==> config.mk <==
export PLATFORM = asap7
export DESIGN_NAME = instr_encoder
export DESIGN_NICKNAME = d
export VERILOG_FILES = /design/src/rtl/isa_pkg.sv /design/src/rtl/instr_pack.sv /design/src/rtl/instr_encoder.sv
export SDC_FILE = /design/constraint.sdc
export NUM_CORES = 1
export LEC_CHECK = 0
export BUFFER_PORTS_ARGS = -buffer_cell BUFx4_ASAP7_75t_R
export CELL_PAD_IN_SITES_DETAIL_PLACEMENT = 1
export CELL_PAD_IN_SITES_GLOBAL_PLACEMENT = 1
export CORE_MARGIN = 1
export CORE_UTILIZATION = 44
export CORNER = TC
export DETAILED_ROUTE_END_ITERATION = 7
export PLACE_DENSITY = 0.8
export SLEW_MARGIN = 30
export SYNTH_ARGS = -nofsm -noshare
export SYNTH_HDL_FRONTEND = slang
export SYNTH_SLANG_ARGS = --single-unit
==> constraint.sdc <==
# times in ps, capacitances in fF
create_clock -name clk -period 461 [get_ports clk]
set_clock_uncertainty 5 [all_clocks]
set_input_delay 69.15 -clock clk [delete_from_list [all_inputs] [get_ports clk]]
set_output_delay 69.15 -clock clk [all_outputs]
set_load 0.5 [all_outputs]
==> src/rtl/isa_pkg.sv <==
// Shared MIPS ISA constants: 6-bit opcodes and funct codes used by both the
// decoder and this encoder, plus the 4-bit command codes driven into the encoder.
package isa_pkg;

   // Primary opcodes
   localparam logic [5:0] OP_RTYPE = 6'b000000;
   localparam logic [5:0] OP_J     = 6'b000010;
   localparam logic [5:0] OP_BEQ   = 6'b000100;
   localparam logic [5:0] OP_ADDIU = 6'b001001;
   localparam logic [5:0] OP_ORI   = 6'b001101;
   localparam logic [5:0] OP_LUI   = 6'b001111;
   localparam logic [5:0] OP_LW    = 6'b100011;
   localparam logic [5:0] OP_SW    = 6'b101011;

   // R-type funct codes
   localparam logic [5:0] FN_ADDU  = 6'b100001;
   localparam logic [5:0] FN_SUBU  = 6'b100011;
   localparam logic [5:0] FN_AND   = 6'b100100;
   localparam logic [5:0] FN_OR    = 6'b100101;
   localparam logic [5:0] FN_SLTU  = 6'b101011;

   // Command codes presented on cmd_op; 14 and 15 are deliberately unassigned
   typedef enum logic [3:0] {
      CMD_NOP   = 4'd0,
      CMD_ADDU  = 4'd1,
      CMD_SUBU  = 4'd2,
      CMD_AND   = 4'd3,
      CMD_OR    = 4'd4,
      CMD_SLTU  = 4'd5,
      CMD_LW    = 4'd6,
      CMD_SW    = 4'd7,
      CMD_BEQ   = 4'd8,
      CMD_ADDIU = 4'd9,
      CMD_J     = 4'd10,
      CMD_LUI   = 4'd11,
      CMD_ORI   = 4'd12,
      CMD_LI    = 4'd13
   } cmd_op_e;

   // R-type word with shamt fixed at zero
   function automatic logic [31:0] rtype(input logic [4:0] rs, input logic [4:0] rt,
                                         input logic [4:0] rd, input logic [5:0] fn);
      return {OP_RTYPE, rs, rt, rd, 5'd0, fn};
   endfunction

   // I-type word
   function automatic logic [31:0] itype(input logic [5:0] op, input logic [4:0] rs,
                                         input logic [4:0] rt, input logic [15:0] imm);
      return {op, rs, rt, imm};
   endfunction

endpackage

==> src/rtl/instr_pack.sv <==
// Combinational formatter: turns one symbolic command into its first instruction
// word, the follow-up word for a two-word LI, and flags for two-word / illegal.
module instr_pack
   import isa_pkg::*;
(
   input  logic [3:0]  op,
   input  logic [4:0]  rs,
   input  logic [4:0]  rt,
   input  logic [4:0]  rd,
   input  logic [31:0] imm,
   output logic [31:0] word,
   output logic [31:0] second_word,
   output logic        two_word,
   output logic        illegal
);

   logic [15:0] hi;
   logic [15:0] lo;

   assign hi = imm[31:16];
   assign lo = imm[15:0];

   // Select the encoding for the command; LI picks the shortest expansion that fits
   always_comb begin
      word        = 32'd0;
      second_word = 32'd0;
      two_word    = 1'b0;
      illegal     = 1'b0;
      case (cmd_op_e'(op))
         CMD_NOP:   word = 32'd0;
         CMD_ADDU:  word = rtype(rs, rt, rd, FN_ADDU);
         CMD_SUBU:  word = rtype(rs, rt, rd, FN_SUBU);
         CMD_AND:   word = rtype(rs, rt, rd, FN_AND);
         CMD_OR:    word = rtype(rs, rt, rd, FN_OR);
         CMD_SLTU:  word = rtype(rs, rt, rd, FN_SLTU);
         CMD_LW:    word = itype(OP_LW, rs, rt, lo);
         CMD_SW:    word = itype(OP_SW, rs, rt, lo);
         CMD_BEQ:   word = itype(OP_BEQ, rs, rt, lo);
         CMD_ADDIU: word = itype(OP_ADDIU, rs, rt, lo);
         CMD_J:     word = {OP_J, imm[25:0]};
         CMD_LUI:   word = itype(OP_LUI, 5'd0, rt, lo);
         CMD_ORI:   word = itype(OP_ORI, rs, rt, lo);
         CMD_LI: begin
            if (hi == 16'd0) begin
               word = itype(OP_ORI, 5'd0, rt, lo);
            end else if (lo == 16'd0) begin
               word = itype(OP_LUI, 5'd0, rt, hi);
            end else begin
               word        = itype(OP_LUI, 5'd0, rt, hi);
               second_word = itype(OP_ORI, rt, rt, lo);
               two_word    = 1'b1;
            end
         end
         default:   illegal = 1'b1;
      endcase
   end

endmodule

==> src/rtl/instr_encoder.sv <==
// Command-driven instruction encoder: accepts symbolic commands over valid/ready,
// formats them with instr_pack and streams the words into instruction memory.
module instr_encoder
   import isa_pkg::*;
#(
   parameter int ADDR_W = 6
) (
   input  logic              clk,
   input  logic              reset,
   input  logic              start,
   input  logic              cmd_valid,
   output logic              cmd_ready,
   input  logic [3:0]        cmd_op,
   input  logic [4:0]        cmd_rs,
   input  logic [4:0]        cmd_rt,
   input  logic [4:0]        cmd_rd,
   input  logic [31:0]       cmd_imm,
   output logic              imem_we,
   output logic [ADDR_W-1:0] imem_addr,
   output logic [31:0]       imem_wdata,
   output logic [ADDR_W:0]   count,
   output logic              full,
   output logic              err
);

   typedef enum logic {IDLE = 1'b0, SECOND = 1'b1} state_e;

   state_e            state;
   logic [ADDR_W-1:0] ptr;
   logic [31:0]       pending_word;

   logic [31:0]       pack_word;
   logic [31:0]       pack_second;
   logic              pack_two;
   logic              pack_illegal;

   logic              accept;
   logic              last_slot;
   logic              drop;
   logic              wr_en;
   logic [31:0]       wr_data;

   instr_pack u_pack (
      .op          (cmd_op),
      .rs          (cmd_rs),
      .rt          (cmd_rt),
      .rd          (cmd_rd),
      .imm         (cmd_imm),
      .word        (pack_word),
      .second_word (pack_second),
      .two_word    (pack_two),
      .illegal     (pack_illegal)
   );

   assign cmd_ready = (state == IDLE) && !full && !start;
   assign accept    = cmd_valid && cmd_ready;
   assign last_slot = &ptr;

   // Decide whether this cycle writes a word and which one; a two-word LI that
   // would only half fit is dropped rather than leaving a dangling LUI
   always_comb begin
      wr_en   = 1'b0;
      wr_data = pending_word;
      drop    = 1'b0;
      if (!start) begin
         if (state == SECOND) begin
            wr_en = 1'b1;
         end else if (accept) begin
            if (pack_illegal || (pack_two && last_slot)) begin
               drop = 1'b1;
            end else begin
               wr_en   = 1'b1;
               wr_data = pack_word;
            end
         end
      end
   end

   // FSM, pointer, counters and registered write port
   always_ff @(posedge clk or negedge reset) begin
      if (!reset) begin
         state        <= IDLE;
         ptr          <= '0;
         count        <= '0;
         full         <= 1'b0;
         err          <= 1'b0;
         pending_word <= 32'd0;
         imem_we      <= 1'b0;
         imem_addr    <= '0;
         imem_wdata   <= 32'd0;
      end else begin
         imem_we <= 1'b0;
         if (start) begin
            state <= IDLE;
            ptr   <= '0;
            count <= '0;
            full  <= 1'b0;
            err   <= 1'b0;
         end else begin
            if (drop) begin
               err <= 1'b1;
            end
            if (wr_en) begin
               imem_we    <= 1'b1;
               imem_addr  <= ptr;
               imem_wdata <= wr_data;
               ptr        <= ptr + 1'b1;
               count      <= count + 1'b1;
               if (last_slot) begin
                  full <= 1'b1;
               end
            end
            if (state == SECOND) begin
               state <= IDLE;
            end else if (wr_en && pack_two) begin
               pending_word <= pack_second;
               state        <= SECOND;
            end
         end
      end
   end

endmodule

==> asap7_excerpts/config.mk <==
# From asap7/config.mk (excerpt)
# The design's config.mk overrides what is set with ?=.
export DONT_USE_CELLS          = *x1p*_ASAP7* *xp*_ASAP7*
export DONT_USE_CELLS          += SDF* ICG*
export IO_PLACER_H             ?= M4
export IO_PLACER_V             ?= M5
export MIN_ROUTING_LAYER       ?= M2
export MIN_CLK_ROUTING_LAYER   ?= M4
export MAX_ROUTING_LAYER       ?= M7
==> asap7_excerpts/tech.lef <==
# From asap7/lef/asap7_tech_1x_201209.lef (excerpt)
LAYER M2
  TYPE ROUTING ;
  DIRECTION HORIZONTAL ;
  WIDTH 0.018 ;
  PITCH 0.045 0.036 ;
END M2
LAYER M3
  TYPE ROUTING ;
  DIRECTION VERTICAL ;
  PITCH 0.036 ;
  WIDTH 0.018 ;
END M3
LAYER M4
  TYPE ROUTING ;
  DIRECTION HORIZONTAL ;
  PITCH 0.048 ;
  WIDTH 0.024 ;
END M4
LAYER M5
  TYPE ROUTING ;
  DIRECTION VERTICAL ;
  PITCH 0.048 ;
  WIDTH 0.024 ;
END M5
LAYER M6
  TYPE ROUTING ;
  DIRECTION HORIZONTAL ;
  PITCH 0.064 ;
  WIDTH 0.032 ;
END M6
LAYER M7
  TYPE ROUTING ;
  DIRECTION VERTICAL ;
  PITCH 0.064 ;
  WIDTH 0.032 ;
  TYPE ROUTING ;
  DIRECTION VERTICAL ;
END M7
# From asap7/lef/asap7sc7p5t_28_R_1x_220121a.lef (excerpt)
SITE asap7sc7p5t
  CLASS CORE ;
  SIZE 0.054 BY 0.270 ;
END asap7sc7p5t
==> asap7_excerpts/setRC.tcl <==
# From asap7/setRC.tcl (excerpt)
# kohm/um and fF/um, for estimates until the routed wires are extracted.
set_layer_rc -layer M2 -resistance 4.62311E-02 -capacitance 1.84542E-01
set_layer_rc -layer M3 -resistance 3.63251E-02 -capacitance 1.53955E-01
set_layer_rc -layer M4 -resistance 2.03083E-02 -capacitance 1.89434E-01
set_layer_rc -layer M5 -resistance 1.93005E-02 -capacitance 1.71593E-01
set_layer_rc -layer M6 -resistance 1.18619E-02 -capacitance 1.76146E-01
set_layer_rc -layer M7 -resistance 1.25311E-02 -capacitance 1.47030E-01
set_wire_rc -signal -resistance 3.23151E-02 -capacitance 1.73323E-01
set_wire_rc -clock -resistance 5.13971E-02 -capacitance 1.44549E-01
==> asap7_excerpts/cells.lib <==
/* Excerpt of the cell library that the flow read, with its values unchanged. It holds, for a
   selection of cell families, the type with the most instances after synthesis (run 1). Some cells
   of the worst setup path after layout (run 1) are included. Delay tables are given for some arcs
   of that path, cut to the rows and columns near its slews and loads. Of an arc's conditions, only
   those that set its delay on the path are kept. Further tables are examples, with their first few
   index points only. Units and nominal conditions, the same in each file, are given once. Other
   cells, attributes and tables are omitted. */
/* asap7/lib/NLDM/asap7sc7p5t_AO_RVT_TT_nldm_211120.lib.gz */
library (asap7sc7p5t_AO_RVT_TT_nldm_211120) {
  delay_model : table_lookup;
  capacitive_load_unit (1,ff);
  leakage_power_unit : "1pW";
  time_unit : "1ps";
  voltage_unit : "1V";
  nom_temperature : 25;
  nom_voltage : 0.7;
  operating_conditions (PVT_0P7V_25C) {
    process : 1;
    temperature : 25;
    voltage : 0.7;
  }
  lu_table_template (delay_template_7x7_x1) {
    variable_1 : input_net_transition;
    variable_2 : total_output_net_capacitance;
  }
  cell (AO21x1_ASAP7_75t_R) {
    area : 0.08748;
    leakage_power () {
      value : 121.333;
    }
    pin (Y) {
      direction : output;
      function : "(A1 * A2) + (B)";
    }
    pin (A1) {
      direction : input;
      capacitance : 0.556025;
    }
    pin (A2) {
      direction : input;
      capacitance : 0.57002;
    }
    pin (B) {
      direction : input;
      capacitance : 0.570737;
    }
  }
  cell (AO221x1_ASAP7_75t_R) {
    area : 0.1458;
    pin (Y) {
      direction : output;
      function : "(A1 * A2) + (B1 * B2) + (C)";
      timing () {
        related_pin : "C";
        timing_sense : positive_unate;
        timing_type : combinational;
        when : "(A1 * !A2 * B1 * !B2)";
        cell_fall (delay_template_7x7_x1) {
          index_1 ("10, 20");
          index_2 ("0.72, 1.44");
          values ( \
            "30.5744, 34.1732", \
            "33.0316, 36.6469" \
          );
        }
      }
    }
    pin (A1) {
      direction : input;
      capacitance : 0.47191;
    }
    pin (A2) {
      direction : input;
      capacitance : 0.437606;
    }
    pin (B1) {
      direction : input;
      capacitance : 0.517836;
    }
    pin (B2) {
      direction : input;
      capacitance : 0.484954;
    }
    pin (C) {
      direction : input;
      capacitance : 0.481658;
    }
  }
}
/* asap7/lib/NLDM/asap7sc7p5t_INVBUF_RVT_TT_nldm_220122.lib.gz */
library (asap7sc7p5t_INVBUF_RVT_TT_nldm_211120) {
  cell (INVx1_ASAP7_75t_R) {
    area : 0.04374;
    leakage_power () {
      value : 51.1588;
    }
    pin (Y) {
      direction : output;
      function : "!A";
    }
    pin (A) {
      direction : input;
      capacitance : 0.619928;
    }
  }
}
/* asap7/lib/NLDM/asap7sc7p5t_OA_RVT_TT_nldm_211120.lib.gz */
library (asap7sc7p5t_OA_RVT_TT_nldm_211120) {
  lu_table_template (delay_template_7x7_x1) {
    variable_1 : input_net_transition;
    variable_2 : total_output_net_capacitance;
  }
  cell (OA211x2_ASAP7_75t_R) {
    area : 0.11664;
    pin (Y) {
      direction : output;
      function : "(A1 * B * C) + (A2 * B * C)";
      timing () {
        related_pin : "C";
        timing_sense : positive_unate;
        timing_type : combinational;
        when : "(A1 * A2 * B)";
        cell_fall (delay_template_7x7_x1) {
          index_1 ("80, 160");
          index_2 ("1.44, 2.88");
          values ( \
            "64.0913, 68.2256", \
            "86.499, 91.0953" \
          );
        }
      }
    }
    pin (A1) {
      direction : input;
      capacitance : 0.488092;
    }
    pin (A2) {
      direction : input;
      capacitance : 0.516908;
    }
    pin (B) {
      direction : input;
      capacitance : 0.393812;
    }
    pin (C) {
      direction : input;
      capacitance : 0.404454;
    }
  }
  cell (OA21x2_ASAP7_75t_R) {
    area : 0.10206;
    leakage_power () {
      value : 177.822;
    }
    pin (Y) {
      direction : output;
      function : "(A1 * B) + (A2 * B)";
      timing () {
        related_pin : "A1";
        timing_sense : positive_unate;
        timing_type : combinational;
        cell_fall (delay_template_7x7_x1) {
          index_1 ("20, 40, 80");
          index_2 ("5.76, 11.52, 23.04, 46.08");
          values ( \
            "36.8611, 46.9376, 66.0017, 103.549", \
            "41.5246, 51.5884, 70.4543, 108.009", \
            "48.804, 59.0562, 78.017, 115.582" \
          );
        }
      }
    }
    pin (A1) {
      direction : input;
      capacitance : 0.554684;
    }
    pin (A2) {
      direction : input;
      capacitance : 0.584891;
    }
    pin (B) {
      direction : input;
      capacitance : 0.572654;
    }
  }
}
/* asap7/lib/NLDM/asap7sc7p5t_SEQ_RVT_TT_nldm_220123.lib */
library (asap7sc7p5t_SEQ_RVT_TT_nldm_220123) {
  lu_table_template (delay_template_7x7) {
    variable_1 : input_net_transition;
    variable_2 : total_output_net_capacitance;
  }
  power_lut_template (passive_power_template_7x1) {
    variable_1 : input_transition_time;
  }
  cell (DFFASRHQNx1_ASAP7_75t_R) {
    area : 0.37908;
    leakage_power () {
      value : 288.555;
    }
    pin (QN) {
      direction : output;
      function : "IQN";
      timing () {
        related_pin : "CLK";
        timing_sense : non_unate;
        timing_type : rising_edge;
        cell_fall (delay_template_7x7) {
          index_1 ("10, 20, 40");
          index_2 ("1.44, 2.88, 5.76");
          values ( \
            "59.8579, 68.9454, 82.3745", \
            "63.2169, 72.3062, 85.7377", \
            "68.8819, 77.9739, 91.4094" \
          );
        }
      }
    }
    pin (CLK) {
      direction : input;
      capacitance : 0.462899;
      internal_power () {
        when : "(!D * !RESETN * !SETN * !QN)";
        rise_power (passive_power_template_7x1) {
          index_1 ("5, 10");
          values ( \
            "0.267014, 0.264108" \
          );
        }
      }
    }
    pin (D) {
      direction : input;
      capacitance : 0.561679;
    }
    pin (RESETN) {
      direction : input;
      capacitance : 0.73979;
    }
    pin (SETN) {
      direction : input;
      capacitance : 1.07945;
    }
    ff (IQN,IQNN) {
      clear : "!SETN";
      clocked_on : "CLK";
      next_state : "!D";
      preset : "!RESETN";
    }
  }
}
/* asap7/lib/NLDM/asap7sc7p5t_SIMPLE_RVT_TT_nldm_211120.lib.gz */
library (asap7sc7p5t_SIMPLE_RVT_TT_nldm_211120) {
  lu_table_template (delay_template_7x7_x1) {
    variable_1 : input_net_transition;
    variable_2 : total_output_net_capacitance;
  }
  cell (AND2x2_ASAP7_75t_R) {
    area : 0.08748;
    leakage_power () {
      value : 149.786;
    }
    pin (Y) {
      direction : output;
      function : "(A * B)";
    }
    pin (A) {
      direction : input;
      capacitance : 0.483326;
    }
    pin (B) {
      direction : input;
      capacitance : 0.526322;
    }
  }
  cell (OR3x1_ASAP7_75t_R) {
    area : 0.08748;
    pin (Y) {
      direction : output;
      function : "(A) + (B) + (C)";
      timing () {
        related_pin : "C";
        timing_sense : positive_unate;
        timing_type : combinational;
        cell_fall (delay_template_7x7_x1) {
          index_1 ("40, 80");
          index_2 ("2.88, 5.76");
          values ( \
            "44.4442, 54.7112", \
            "50.0861, 60.5315" \
          );
        }
      }
    }
    pin (A) {
      direction : input;
      capacitance : 0.591509;
    }
    pin (B) {
      direction : input;
      capacitance : 0.553062;
    }
    pin (C) {
      direction : input;
      capacitance : 0.553348;
    }
  }
  cell (OR4x1_ASAP7_75t_R) {
    area : 0.10206;
    pin (Y) {
      direction : output;
      function : "(A) + (B) + (C) + (D)";
      timing () {
        related_pin : "A";
        timing_sense : positive_unate;
        timing_type : combinational;
        cell_fall (delay_template_7x7_x1) {
          index_1 ("40, 80");
          index_2 ("2.88, 5.76, 11.52");
          values ( \
            "51.1899, 62.2446, 81.9758", \
            "60.4767, 71.8602, 91.7959" \
          );
        }
      }
    }
    pin (A) {
      direction : input;
      capacitance : 0.596175;
    }
    pin (B) {
      direction : input;
      capacitance : 0.551855;
    }
    pin (C) {
      direction : input;
      capacitance : 0.547777;
    }
    pin (D) {
      direction : input;
      capacitance : 0.567232;
    }
  }
}
# Cells and area after synthesis (run 1), for the excerpt's cell types
# synth_cell_usage
cell_type,n,area_um2
DFFASRHQNx1,76,28.810
INVx1,72,3.149
AO21x1,34,2.974
AND2x2,27,2.362
OA21x2,21,2.143
AO221x1,14,2.041
OA211x2,12,1.400
OR3x1,12,1.050
OR4x1,10,1.021
types not in the excerpt (24),148,16.388
all cells,426,61.338

# Worst setup path after layout (run 1), arc by arc
# Extracted parasitics: loads include the wires, and delays are computed at the effective capacitance, not at the whole load.
# layout_launch
path_kind,register to register
launch_clock_arrival_ps,63.1
# layout_path_arcs
cell_type,pins,edges,input_wire_delay_ps,input_transition_ps,load_fF,cell_delay_ps
DFFASRHQNx1,CLK to QN,rise to fall,0.0,22.4,4.96,82.3
OR4x1,A to Y,fall to fall,0.5,54.4,4.61,61.0
OR3x1,C to Y,fall to fall,0.5,42.9,3.66,47.4
OA21x2,A1 to Y,fall to fall,0.7,33.6,21.76,60.8
OA211x2,C to Y,fall to fall,1.5,89.5,0.59,64.3
AO221x1,C to Y,fall to fall,0.1,14.3,0.62,31.1
# layout_capture
arrival_ps,413.4
required_time_ps,515.6
setup_slack_ps,102.2

==> results.py, run 1 <==
metrics = {
    "run": {
        "maxCapViolCount": 0,
    },
    "yosys": {
        "synth-compound-area-share_pct": 25.2,
        "synth_flop_cell": "DFFASRHQNx1",
        "synthDominantAreaCellType": "DFFASRHQNx1",
        "combinational_family_with_the_most_area_after_synthesis": "compound AO/OA/AOI/OAI gates",
        "post_synth_and_or_nand_nor_area_fraction_pct": 16.8,
        "yosys_warnings": 1,
        "synth_cell_count_leaders": "DFFASRHQNx1 (76), INVx1 (72), AO21x1 (34)",
        "share_of_synthesized_cell_area_in_full_adder_half_adder_and_majority_cells_pct": 0,
        "synth.top_cells.by_area": "DFFASRHQNx1 (47%), INVx1 (5.1%), AO21x1 (4.8%)",
        "post_synth_instance_area_um2": 61.3,
        "synth_xor_area_share_pct": 1.57,
        "yosys.cell_count.top_type": "DFFASRHQNx1",
        "async_reset_ff_share_pct": 100,
        "syn_area_per_cell_um2": 0.144,
        "count_of_state_elements_after_synthesis": 76,
        "synth_top_area_share_pct": 47.0,
        "synth-seq-area-share_pct": 47.0,
        "synth.lib_cells_used.distinct": 33,
        "post_synthesis_cell_count": 426,
    },
    "clock_tree": {
        "ctsRootBufferMaster": "BUFx4",
        "ctsHoldBuffers": 0,
        "post_cts.resized_instances": 0,
        "cts_made_buffers": 9,
        "cts_post_setup_buffers_inserted": 0,
        "cts_max_level": 3,
        "clkTransAtPathRegs_ps": 23,
        "insertion_delay_ps": 64,
        "numClockSinks": 76,
        "tritoncts": "built",
        "clockBufferDepth": 2,
    },
    "setup_path": {
        "critical-path-top-delay-family": "compound AO/OA/AOI/OAI gates",
        "biggest_fanout_along_the_worst_timing_path": 31,
        "slowest_stage": "DFFASRHQNx1",
        "worst-path-buf-inv": 0,
        "critPathMaxStageDelay_ps": 82,
        "crit_path_cell_trace": "OR4x1 > OR3x1 > OA21x2 > OA211x2 > AO221x1",
        "critPathKind": "reg -> reg",
        "crit_arrival_ps": 413,
        "cp_data_required_time_ps": 516,
        "timing.critical_path.to_type": "flop",
        "worst_setup_path_start_kind": "flop",
    },
    "timing": {
        "final_critical_path_setup_slack_ps": 102,
        "fin_hold_ws_ps": 21.8,
        "finalSetupViolations": 0,
        "timing.setup.tns_ps": 0,
        "rsz0062_at_grt": "no",
        "finalHoldViolCount": 0,
        "maxSlewHeadroom_pct": 35.0,
        "drv_slew": 0,
        "timing_worst_slew_pin_value_ps": 208,
        "layout_worst_path_cycle_share_pct": 77.8,
        "max_freq_ghz": 2.79,
        "layout_min_cycle_time_ps": 359,
    },
    "layout": {
        "final_util_pct": 56.4,
        "final_net_count": 646,
        "areaGrowthSynthToFinish_pct": 25.6,
        "post_route_cells_drive_above_1_share_pct": 36.0,
        "final_cell_count_no_fill": 681,
        "num_antenna_cells": 0,
        "final_design_area_no_fill_um2": 77.1,
    },
    "detailed_routing": {
        "drc": 0,
        "detail_route.vias_per_cell": 7.07,
        "antenna_violating_nets_post_route": 0,
        "drt_pre_antenna_iters": 4,
        "wl_per_cell_um": 2.23,
        "drt-total-wl_mm": 1.52,
        "drt_iter0_markers": 119,
        "via_count": 4813,
    },
    "die": {
        "fp-row-count": 43,
        "fp.coreArea_um2": 137,
        "die-width_um": 13.8,
        "die_area_um2": 191,
        "initial_core_util_pct": 44.9,
        "ios": 104,
        "die_height_um": 13.8,
    },
    "global_routing": {
        "first_pass_grt_wire_length_mm": 2.38,
        "first_global_vias": 4585,
        "overflow": 0,
        "grt_start_max_net_pins": 77,
        "grt_util_all_layers_pct": 9.85,
    },
    "place": {
        "placed_area_um2": 75.4,
        "detailed_place_hpwl_mm": 1.16,
        "placed_cells_incl_taps": 666,
        "dpl_worst_slack_ps": 76.1,
        "port_buffers": 102,
        "gp_congestion": 0.600,
    },
    "outcome": {
        "outcome": "finished, final reports clean",
    },
    "pwr": {
        "power.density_cell_area_nw_per_um2": 6350,
        "cellLeakagePower_nw": 54.1,
        "total_power_mw": 0.489,
        "vdd_drop_max_uv": 2430,
    },
    "hold_path": {
        "hp-class": "in -> reg",
    },
}
## power breakdown
part           switching (mW)  leakage, nW  internal (mW)  total [mW]
clock network          0.0683         1.97         0.0566       0.125
registers              0.0116         12.6          0.193       0.205
logic                  0.0649         39.5         0.0945       0.159
total                   0.145         54.1          0.344       0.489
## worst reg2reg max path: stages (launching register included)
cell,delay (ps)
DFFASRHQNx1,82
OR4x1,62
OR3x1,48
OA21x2,61
OA211x2,66
AO221x1,31
## layout make-up
cell class	count	area [um2]
Sequential cell	76	28.8
Timing Repair Buffer	105	10.7
Clock inverter	3	0.248
Tap cell	86	2.51
Fill cell	994	59.6
Clock buffer	12	1.37
Inverter	75	3.34
Multi-Input combinational cell	247	26.7
Tie cell	77	3.37
## layout by cell type (no fill, tap or decap), drive strengths merged, types with 8 or more instances in the layout
cell / netlist / routed
OA21: 21 / 21
AO32: 9 / 9
OA211: 12 / 12
DFFASRHQN: 76 / 76
TIEHI: 1 / 76
OR4: 10 / 10
AND2: 27 / 27
NAND2: 17 / 17
AO221: 15 / 15
OAI21: 8 / 8
AO21: 34 / 34
AND4: 12 / 12
AO22: 12 / 12
INV: 75 / 78
AO222: 17 / 17
BUF: 26 / 117
OR3: 12 / 12
NOR2: 16 / 16
## state kept, by name, summed over array words and instances, names as in the netlist, 6 cells and up
name	flops
count	7
ptr	6
imem_wdata	31
pending_word	22
imem_addr	6
## final timing paths
| check | from | end | slack, ps | depth (start not counted) |
|---|---|---|---|---|
| max | ptr[0]$_DFFE_PN0P_ | imem_wdata[26]$_DFFE_PN0P_ | 102 | 5 |
| min | start | count[2]$_DFFE_PN0P_ | 22 | 2 |
| min reg2reg | pending_word[28]$_DFFE_PN0P_ | pending_word[28]$_DFFE_PN0P_ | 52 | 1 |
| max in group asynchronous | reset | pending_word[3]$_DFFE_PN0P_ | 363 | 1 |
| min in group asynchronous | reset | count[1]$_DFFE_PN0P_ | 29 | 1 |
| max reg2reg | ptr[0]$_DFFE_PN0P_ | imem_wdata[26]$_DFFE_PN0P_ | 102 | 5 |
## routing by layer
| layer | GRT usage, % | wire, um | vias up |
|---|---|---|---|
| M5 | 4.07 | 73 | 0 |
| M7 | 0 | 0 | - |
| M2 | 23.0 | 580 | 2691 |
| M4 | 2.72 | 139 | 73 |
| M1 | - | - | 1751 |
| M3 | 18.8 | 723 | 298 |
| M6 | 0 | 0 | 0 |
## logic make-up after synthesis
kind of cell	Yosys count
other	2
AOI/OAI and AO/OA	130
xor gates and xnor gates	6
buffers and inverters	101
and+or+nand+nor	111
DFF	76
Power figures use the tool's default switching activity.
==> run 2, diff against run 1 <==
--- a/config.mk
+++ b/config.mk
@@ -5,11 +5,12 @@
 export SDC_FILE = /design/constraint.sdc
 export NUM_CORES = 1
 export LEC_CHECK = 0
+export ABC_AREA = 1
 export BUFFER_PORTS_ARGS = -buffer_cell BUFx4_ASAP7_75t_R
 export CELL_PAD_IN_SITES_DETAIL_PLACEMENT = 1
 export CELL_PAD_IN_SITES_GLOBAL_PLACEMENT = 1
 export CORE_MARGIN = 1
-export CORE_UTILIZATION = 44
+export CORE_UTILIZATION = 45
 export CORNER = TC
 export DETAILED_ROUTE_END_ITERATION = 7
 export PLACE_DENSITY = 0.8
==> constraint.sdc (replaced) <==
# times in ps, capacitances in fF
create_clock -name clk -period 350 [get_ports clk]
set_clock_uncertainty 5 [all_clocks]
set_input_delay 52.5 -clock clk [delete_from_list [all_inputs] [get_ports clk]]
set_output_delay 52.5 -clock clk [all_outputs]
set_load 0.5 [all_outputs]
==> results.py, run 2 <==
metrics = {
    "place": {
        "detailed_place_hpwl_mm": 1.45,
        "gp_congestion": 0.547,
        "port_buffers": 102,
        "dpl_worst_slack_ps": -0.386,
        "placed_cells_incl_taps": 852,
    },
    "pwr": {
        "power.switching_mw": 0.285,
        "power.combinational.fraction_pct": 38.7,
        "power_report.internal_total_mw": 0.520,
        "vdd_drop_max_uv": 2630,
        "clockPowerShare_pct": 22.8,
        "power.density_cell_area_nw_per_um2": 8350,
        "switching_share_pct": 35.4,
        "cellLeakagePower_nw": 70.7,
        "total_power_mw": 0.805,
        "power.sequential.fraction_pct": 38.5,
    },
    "setup_path": {
        "timing.critical_path.to_type": "flop",
        "worst_setup_path_start_kind": "flop",
        "crit_arrival_ps": 388,
        "cp_data_required_time_ps": 403,
        "critPathKind": "reg -> reg",
        "biggest_fanout_along_the_worst_timing_path": 7,
    },
    "layout": {
        "final_cell_count_no_fill": 878,
        "largest_register": "imem_wdata",
        "areaGrowthSynthToFinish_pct": 24.8,
        "layout.cells.most_common": "BUFx4",
        "layout.area.seq_um2": 28.8,
        "most-common-layout-cells": "BUFx4 (111), INVx1 (95), AOI21x1 (81)",
        "layout_top_registers": "imem_wdata: 31 flops, pending_word: 22 flops, count: 7 flops",
        "final_util_pct": 56.9,
        "num_antenna_cells": 0,
        "post_route_cells_drive_above_1_share_pct": 23.5,
        "final_net_count": 832,
        "largest_reg_flops": 31,
        "multi_input_area_um2": 40.5,
        "fill_cells": 1252,
    },
    "timing": {
        "timing_worst_slew_pin_value_ps": 209,
        "layout_min_cycle_time_ps": 335,
        "finalSetupViolations": 0,
        "maxSlewHeadroom_pct": 34.7,
        "max_freq_ghz": 2.99,
        "finalHoldViolCount": 0,
        "final_critical_path_setup_slack_ps": 15.0,
        "layout_worst_path_cycle_share_pct": 95.7,
        "timing.setup.tns_ps": 0,
        "drv_slew": 0,
    },
    "yosys": {
        "yosys.cell_count.top_type": "INVx1",
        "post_synth_instance_area_um2": 77.3,
        "post_synthesis_cell_count": 585,
        "syn_area_per_cell_um2": 0.132,
        "synth_top_area_share_pct": 37.3,
        "synth-seq-area-share_pct": 37.3,
        "async_reset_ff_share_pct": 100,
        "count_of_state_elements_after_synthesis": 76,
        "synth.top_cells.by_area": "DFFASRHQNx1 (37%), AOI21x1 (12%), OAI21x1 (11%)",
        "yosys_warnings": 1,
        "synth.lib_cells_used.distinct": 33,
        "synthDominantAreaCellType": "DFFASRHQNx1",
        "synth_flop_cell": "DFFASRHQNx1",
        "synth_cell_count_leaders": "INVx1 (96), AOI21x1 (81), DFFASRHQNx1 (76)",
    },
    "clock_tree": {
        "cts_made_buffers": 9,
        "clockBufferDepth": 2,
        "clkTransAtPathRegs_ps": 26,
        "numClockSinks": 76,
        "tritoncts": "built",
        "cts_max_level": 3,
        "ctsHoldBuffers": 0,
        "ctsRootBufferMaster": "BUFx4",
        "insertion_delay_ps": 64,
    },
    "outcome": {
        "outcome": "finished, final reports clean",
    },
    "global_routing": {
        "grt_start_max_net_pins": 77,
        "first_pass_grt_wire_length_mm": 2.88,
        "grt_util_all_layers_pct": 9.74,
        "overflow": 0,
        "first_global_vias": 5635,
    },
    "detailed_routing": {
        "wl_per_cell_um": 2.02,
        "drt_pre_antenna_iters": 4,
        "drc": 0,
        "via_count": 5742,
        "drt_iter0_markers": 118,
        "drt-total-wl_mm": 1.78,
        "detail_route.vias_per_cell": 6.54,
        "antenna_violating_nets_post_route": 0,
    },
    "die": {
        "die_height_um": 15.1,
        "fp.coreArea_um2": 169,
        "initial_core_util_pct": 45.6,
        "die-width_um": 15.1,
        "ios": 104,
        "die_area_um2": 228,
        "fp-row-count": 48,
    },
    "run": {
        "maxCapViolCount": 0,
    },
    "hold_path": {
        "hp-class": "in -> reg",
    },
}
run 2: changes by cell type after synthesis, sizes merged, moves of 13 or more:
cell	delta
AO222	-17
NOR3	+13
INV	+25
AND2	-20
NOR2	+59
OAI21	+63
AOI21	+79
AO221	-15
OA21	-18
run 2: cell families (layout without fill, tap and decap cells):
kind of cell / Yosys count / count (layout) / synth area share (%)
compound gates: 214 / 214 / 31.0
buf+inv: 137 / 258 / 10.7
simple gates: 149 / 150 / 19.5
other cells: 2 / 77 / 0.113
flops: 76 / 76 / 37.3
xor+xnor: 7 / 7 / 1.45
run 2: per-layer routing:
layer | global-route usage (%) | vias up | wire [um]
M7 | 0 | - | 0
M6 | 0 | 0 | 0
M5 | 2.52 | 0 | 46
M4 | 2.46 | 52 | 145
M3 | 19.6 | 314 | 891
M2 | 22.9 | 3169 | 693
M1 | - | 2207 | -
run 2: what timing repair did:
action | in CTS | in global routing
endpoints found under the setup margin | 0 | 68
resized for setup | 0 | 5
setup buffers | 0 | 7
run 2: area by class of cell:
class / count / area share (%)
tap: 96 / 2.90
timing repair buffer: 142 / 15.1
tie: 77 / 3.49
multi-input combinational: 371 / 42.0
inverter: 100 / 4.67
sequential: 76 / 29.9
clock inverter: 2 / 0.166
clock buffer: 14 / 1.81
run 2: worst max-delay path: stages (launching register included):
cell and delay [ps]:
DFFASRHQNx1 65, NOR2x1 17, NAND2x1 20, NOR2x1 18, AND3x4 32, INVx1 14
OAI21x1 23, BUFx3 30, OAI21x1 35, BUFx6f 33, NOR2x1 12, AO21x1 25
run 2: worst paths after layout:
check	startpoint	to	slack, ps	cells past startpoint
max	ptr[1]$_DFFE_PN0P_	count[1]$_DFFE_PN0P_	15	11
min	cmd_imm[8]	pending_word[8]$_DFFE_PN0P_	9	3
max reg2reg	ptr[1]$_DFFE_PN0P_	count[1]$_DFFE_PN0P_	15	11
min reg2reg	imem_wdata[31]$_DFFE_PN0P_	imem_wdata[31]$_DFFE_PN0P_	52	1
max in group asynchronous	reset	imem_wdata[27]$_DFFE_PN0P_	274	1
min in group asynchronous	reset	imem_we$_DFF_PN0_	12	1
run 2: metrics by stage:
step	instance area, um2	hold WS (ps)
2_1_floorplan	80.8	26.3
3_3_place_gp	93.4	53.1
3_5_place_dp	93.4	53.0
4_1_cts	95.4	7.48
5_1_grt	96.4	6.07
6_report	96.4	8.58
run 2: power by group through the flow:
stage	combinational [mW]	sequential, mW	clock [mW]
after detailed placement	0.310	0.317	0
after global placement	0.304	0.316	0
after floorplan	0.205	0.314	0
after global routing	0.331	0.313	0.193
final	0.311	0.310	0.183
after CTS	0.311	0.311	0.185
==> run 3, diff against run 2 <==
--- a/config.mk
+++ b/config.mk
@@ -7,12 +7,13 @@
 export LEC_CHECK = 0
 export ABC_AREA = 1
 export BUFFER_PORTS_ARGS = -buffer_cell BUFx4_ASAP7_75t_R
-export CELL_PAD_IN_SITES_DETAIL_PLACEMENT = 1
-export CELL_PAD_IN_SITES_GLOBAL_PLACEMENT = 1
+export CELL_PAD_IN_SITES_DETAIL_PLACEMENT = 2
+export CELL_PAD_IN_SITES_GLOBAL_PLACEMENT = 2
 export CORE_MARGIN = 1
-export CORE_UTILIZATION = 45
+export CORE_UTILIZATION = 37
 export CORNER = TC
 export DETAILED_ROUTE_END_ITERATION = 7
+export GPL_TIMING_DRIVEN = 0
 export PLACE_DENSITY = 0.8
 export SLEW_MARGIN = 30
 export SYNTH_ARGS = -nofsm -noshare
==> results.py, run 3 (synthesized netlist as in run 2, its figures left out) <==
metrics = {
    "setup_path": {
        "crit_path_cell_trace": "NOR2x1 > NAND2x1 > NOR2x1 > AND3x4 > INVx2 > OAI21x1 > BUFx6f > OAI21x1 > AND2x4 > BUFx12f > BUFx12f > AOI21x1",
        "timing.rr.end": "imem_wdata[18]$_DFFE_PN0P_",
        "critPathMaxStageDelay_ps": 68,
        "critPathKind": "reg -> reg",
        "worst_setup_path_start_kind": "flop",
        "crit_arrival_ps": 377,
        "worst_r2r_startpoint": "ptr[1]$_DFFE_PN0P_",
        "reg2reg_depth": 12,
        "timing.reg2reg.setup_slack_ps": 15,
        "timing.critical_path.to_type": "flop",
        "slowest_stage": "DFFASRHQNx1",
        "cp_data_required_time_ps": 392,
        "biggest_fanout_along_the_worst_timing_path": 10,
    },
    "place": {
        "port_buffers": 99,
        "detailed_place_hpwl_mm": 1.64,
        "placed_area_um2": 94.0,
        "placed_cells_incl_taps": 865,
        "gp_congestion": 0.553,
    },
    "layout": {
        "final_util_pct": 47.4,
        "areaGrowthSynthToFinish_pct": 26.7,
        "final_cell_count_no_fill": 900,
        "largest_reg_flops": 31,
        "largest_register": "imem_wdata",
        "most-common-layout-cells": "BUFx4 (108), INVx1 (94), AOI21x1 (81)",
        "post_route_cells_drive_above_1_share_pct": 24.8,
        "layout_top_registers": "imem_wdata: 31 flops, pending_word: 22 flops, count: 7 flops",
        "num_antenna_cells": 0,
        "layout.cells.most_common": "BUFx4",
        "final_net_count": 844,
        "final_design_area_no_fill_um2": 97.9,
    },
    "pwr": {
        "cellLeakagePower_nw": 73.2,
        "power.density_cell_area_nw_per_um2": 8120,
        "vdd_drop_max_uv": 1870,
        "total_power_mw": 0.794,
    },
    "die": {
        "die-width_um": 16.5,
        "fp.coreArea_um2": 206,
        "die_height_um": 16.5,
        "die_area_um2": 271,
        "initial_core_util_pct": 37.5,
        "fp-row-count": 53,
        "ios": 104,
    },
    "detailed_routing": {
        "detail_route.vias_per_cell": 6.44,
        "drt-total-wl_mm": 2.01,
        "drt_pre_antenna_iters": 3,
        "wl_per_cell_um": 2.23,
        "drt-m2-wl_um": 781,
        "antenna_violating_nets_post_route": 0,
        "top_signal_layer_used": "M5",
        "m4_length_um": 133,
        "drt_iter0_markers": 62,
        "via_count": 5792,
        "drc": 0,
        "routed-wl-m3_mm": 1.03,
    },
    "clock_tree": {
        "clockBufferDepth": 2,
        "cts_made_buffers": 9,
        "clkTransAtPathRegs_ps": 25,
        "numClockSinks": 76,
        "ctsRootBufferMaster": "BUFx4",
        "cts_max_level": 3,
        "insertion_delay_ps": 65,
        "tritoncts": "built",
    },
    "global_routing": {
        "grt_util_all_layers_pct": 9.35,
        "overflow": 0,
        "first_global_vias": 5800,
        "grt_start_max_net_pins": 77,
        "first_pass_grt_wire_length_mm": 3.14,
    },
    "timing": {
        "drv_slew": 0,
        "rsz0062_at_grt": "yes",
        "finalSetupViolations": 0,
        "max_freq_ghz": 2.98,
        "timing.setup.tns_ps": 0,
        "layout_min_cycle_time_ps": 335,
        "timing_worst_slew_pin_value_ps": 89.9,
        "layout_worst_path_cycle_share_pct": 95.8,
        "maxSlewHeadroom_pct": 71.9,
        "finalHoldViolCount": 0,
    },
    "outcome": {
        "outcome": "finished, final reports clean",
    },
    "hold_path": {
        "min_to": "pending_word[23]$_DFFE_PN0P_",
        "hp-class": "in -> reg",
        "worstHoldPathCells": 3,
        "holdCritStartpoint": "cmd_rt[2]",
    },
    "run": {
        "maxCapViolCount": 0,
    },
}
[run 3: worst max-delay path by stage]
| stage | from | slack, ps | cells past startpoint | end |
|---|---|---|---|---|
| after global routing | ptr[1]$_DFFE_PN0P_ | -3 | 12 | imem_wdata[18]$_DFFE_PN0P_ |
| after detailed placement | ptr[0]$_DFFE_PN0P_ | -45 | 12 | imem_wdata[13]$_DFFE_PN0P_ |
| final | ptr[1]$_DFFE_PN0P_ | 15 | 12 | imem_wdata[18]$_DFFE_PN0P_ |
| after floorplan | ptr[0]$_DFFE_PN0P_ | 0.3 | 13 | imem_wdata[27]$_DFFE_PN0P_ |
| after global placement | ptr[0]$_DFFE_PN0P_ | -36 | 12 | imem_wdata[14]$_DFFE_PN0P_ |
| after CTS | ptr[1]$_DFFE_PN0P_ | 2 | 12 | imem_wdata[20]$_DFFE_PN0P_ |
[run 3: critical path, delay by kind of cell (launching register included)]
family                 cells  cell delay (ps)
AOI/OAI and AO/OA          3               49
and+or+nand+nor            5              113
DFF                        1               68
buffers and inverters      4               73
[run 3: power breakdown]
part | switching (mW) | internal, mW
registers | 0.0275 | 0.282
logic | 0.169 | 0.145
clock network | 0.0940 | 0.0769
total | 0.290 | 0.504
[run 3: stage by stage]
| step | hold WS (ps) | setup WS [ps] |
|---|---|---|
| 2_1_floorplan | 26.3 | 0.332 |
| 3_3_place_gp | 52.3 | -36.4 |
| 3_5_place_dp | 53.1 | -45.2 |
| 4_1_cts | 4.20 | 1.81 |
| 5_1_grt | 1.46 | -2.58 |
| 6_report | 6.20 | 14.5 |
[run 3: cell type report]
type	count	area, um2
sequential	76	28.8
timing repair buffer	119	12.3
buffer	36	3.79
tap	106	3.09
tie	77	3.37
clock inverter	3	0.233
clock buffer	13	1.44
fill	1367	108
multi-input combinational	370	40.3
inverter	100	4.53
[run 3: what timing repair did]
action                     4_1_cts  5_1_grt
setup buffers                    9        6
setup endpoints to repair       73       58
hold endpoints to repair         0       22
gates resized for setup          4        5
pin swaps                        1        3
hold buffers                     0        3
[run 3: routing by layer]
| metal | GRT usage (%) | vias up |
|---|---|---|
| M1 | - | 2230 |
| M2 | 21.0 | 3267 |
| M3 | 19.7 | 245 |
| M4 | 2.34 | 50 |
| M5 | 2.52 | 0 |
| M6 | 0 | 0 |
| M7 | 0 | - |
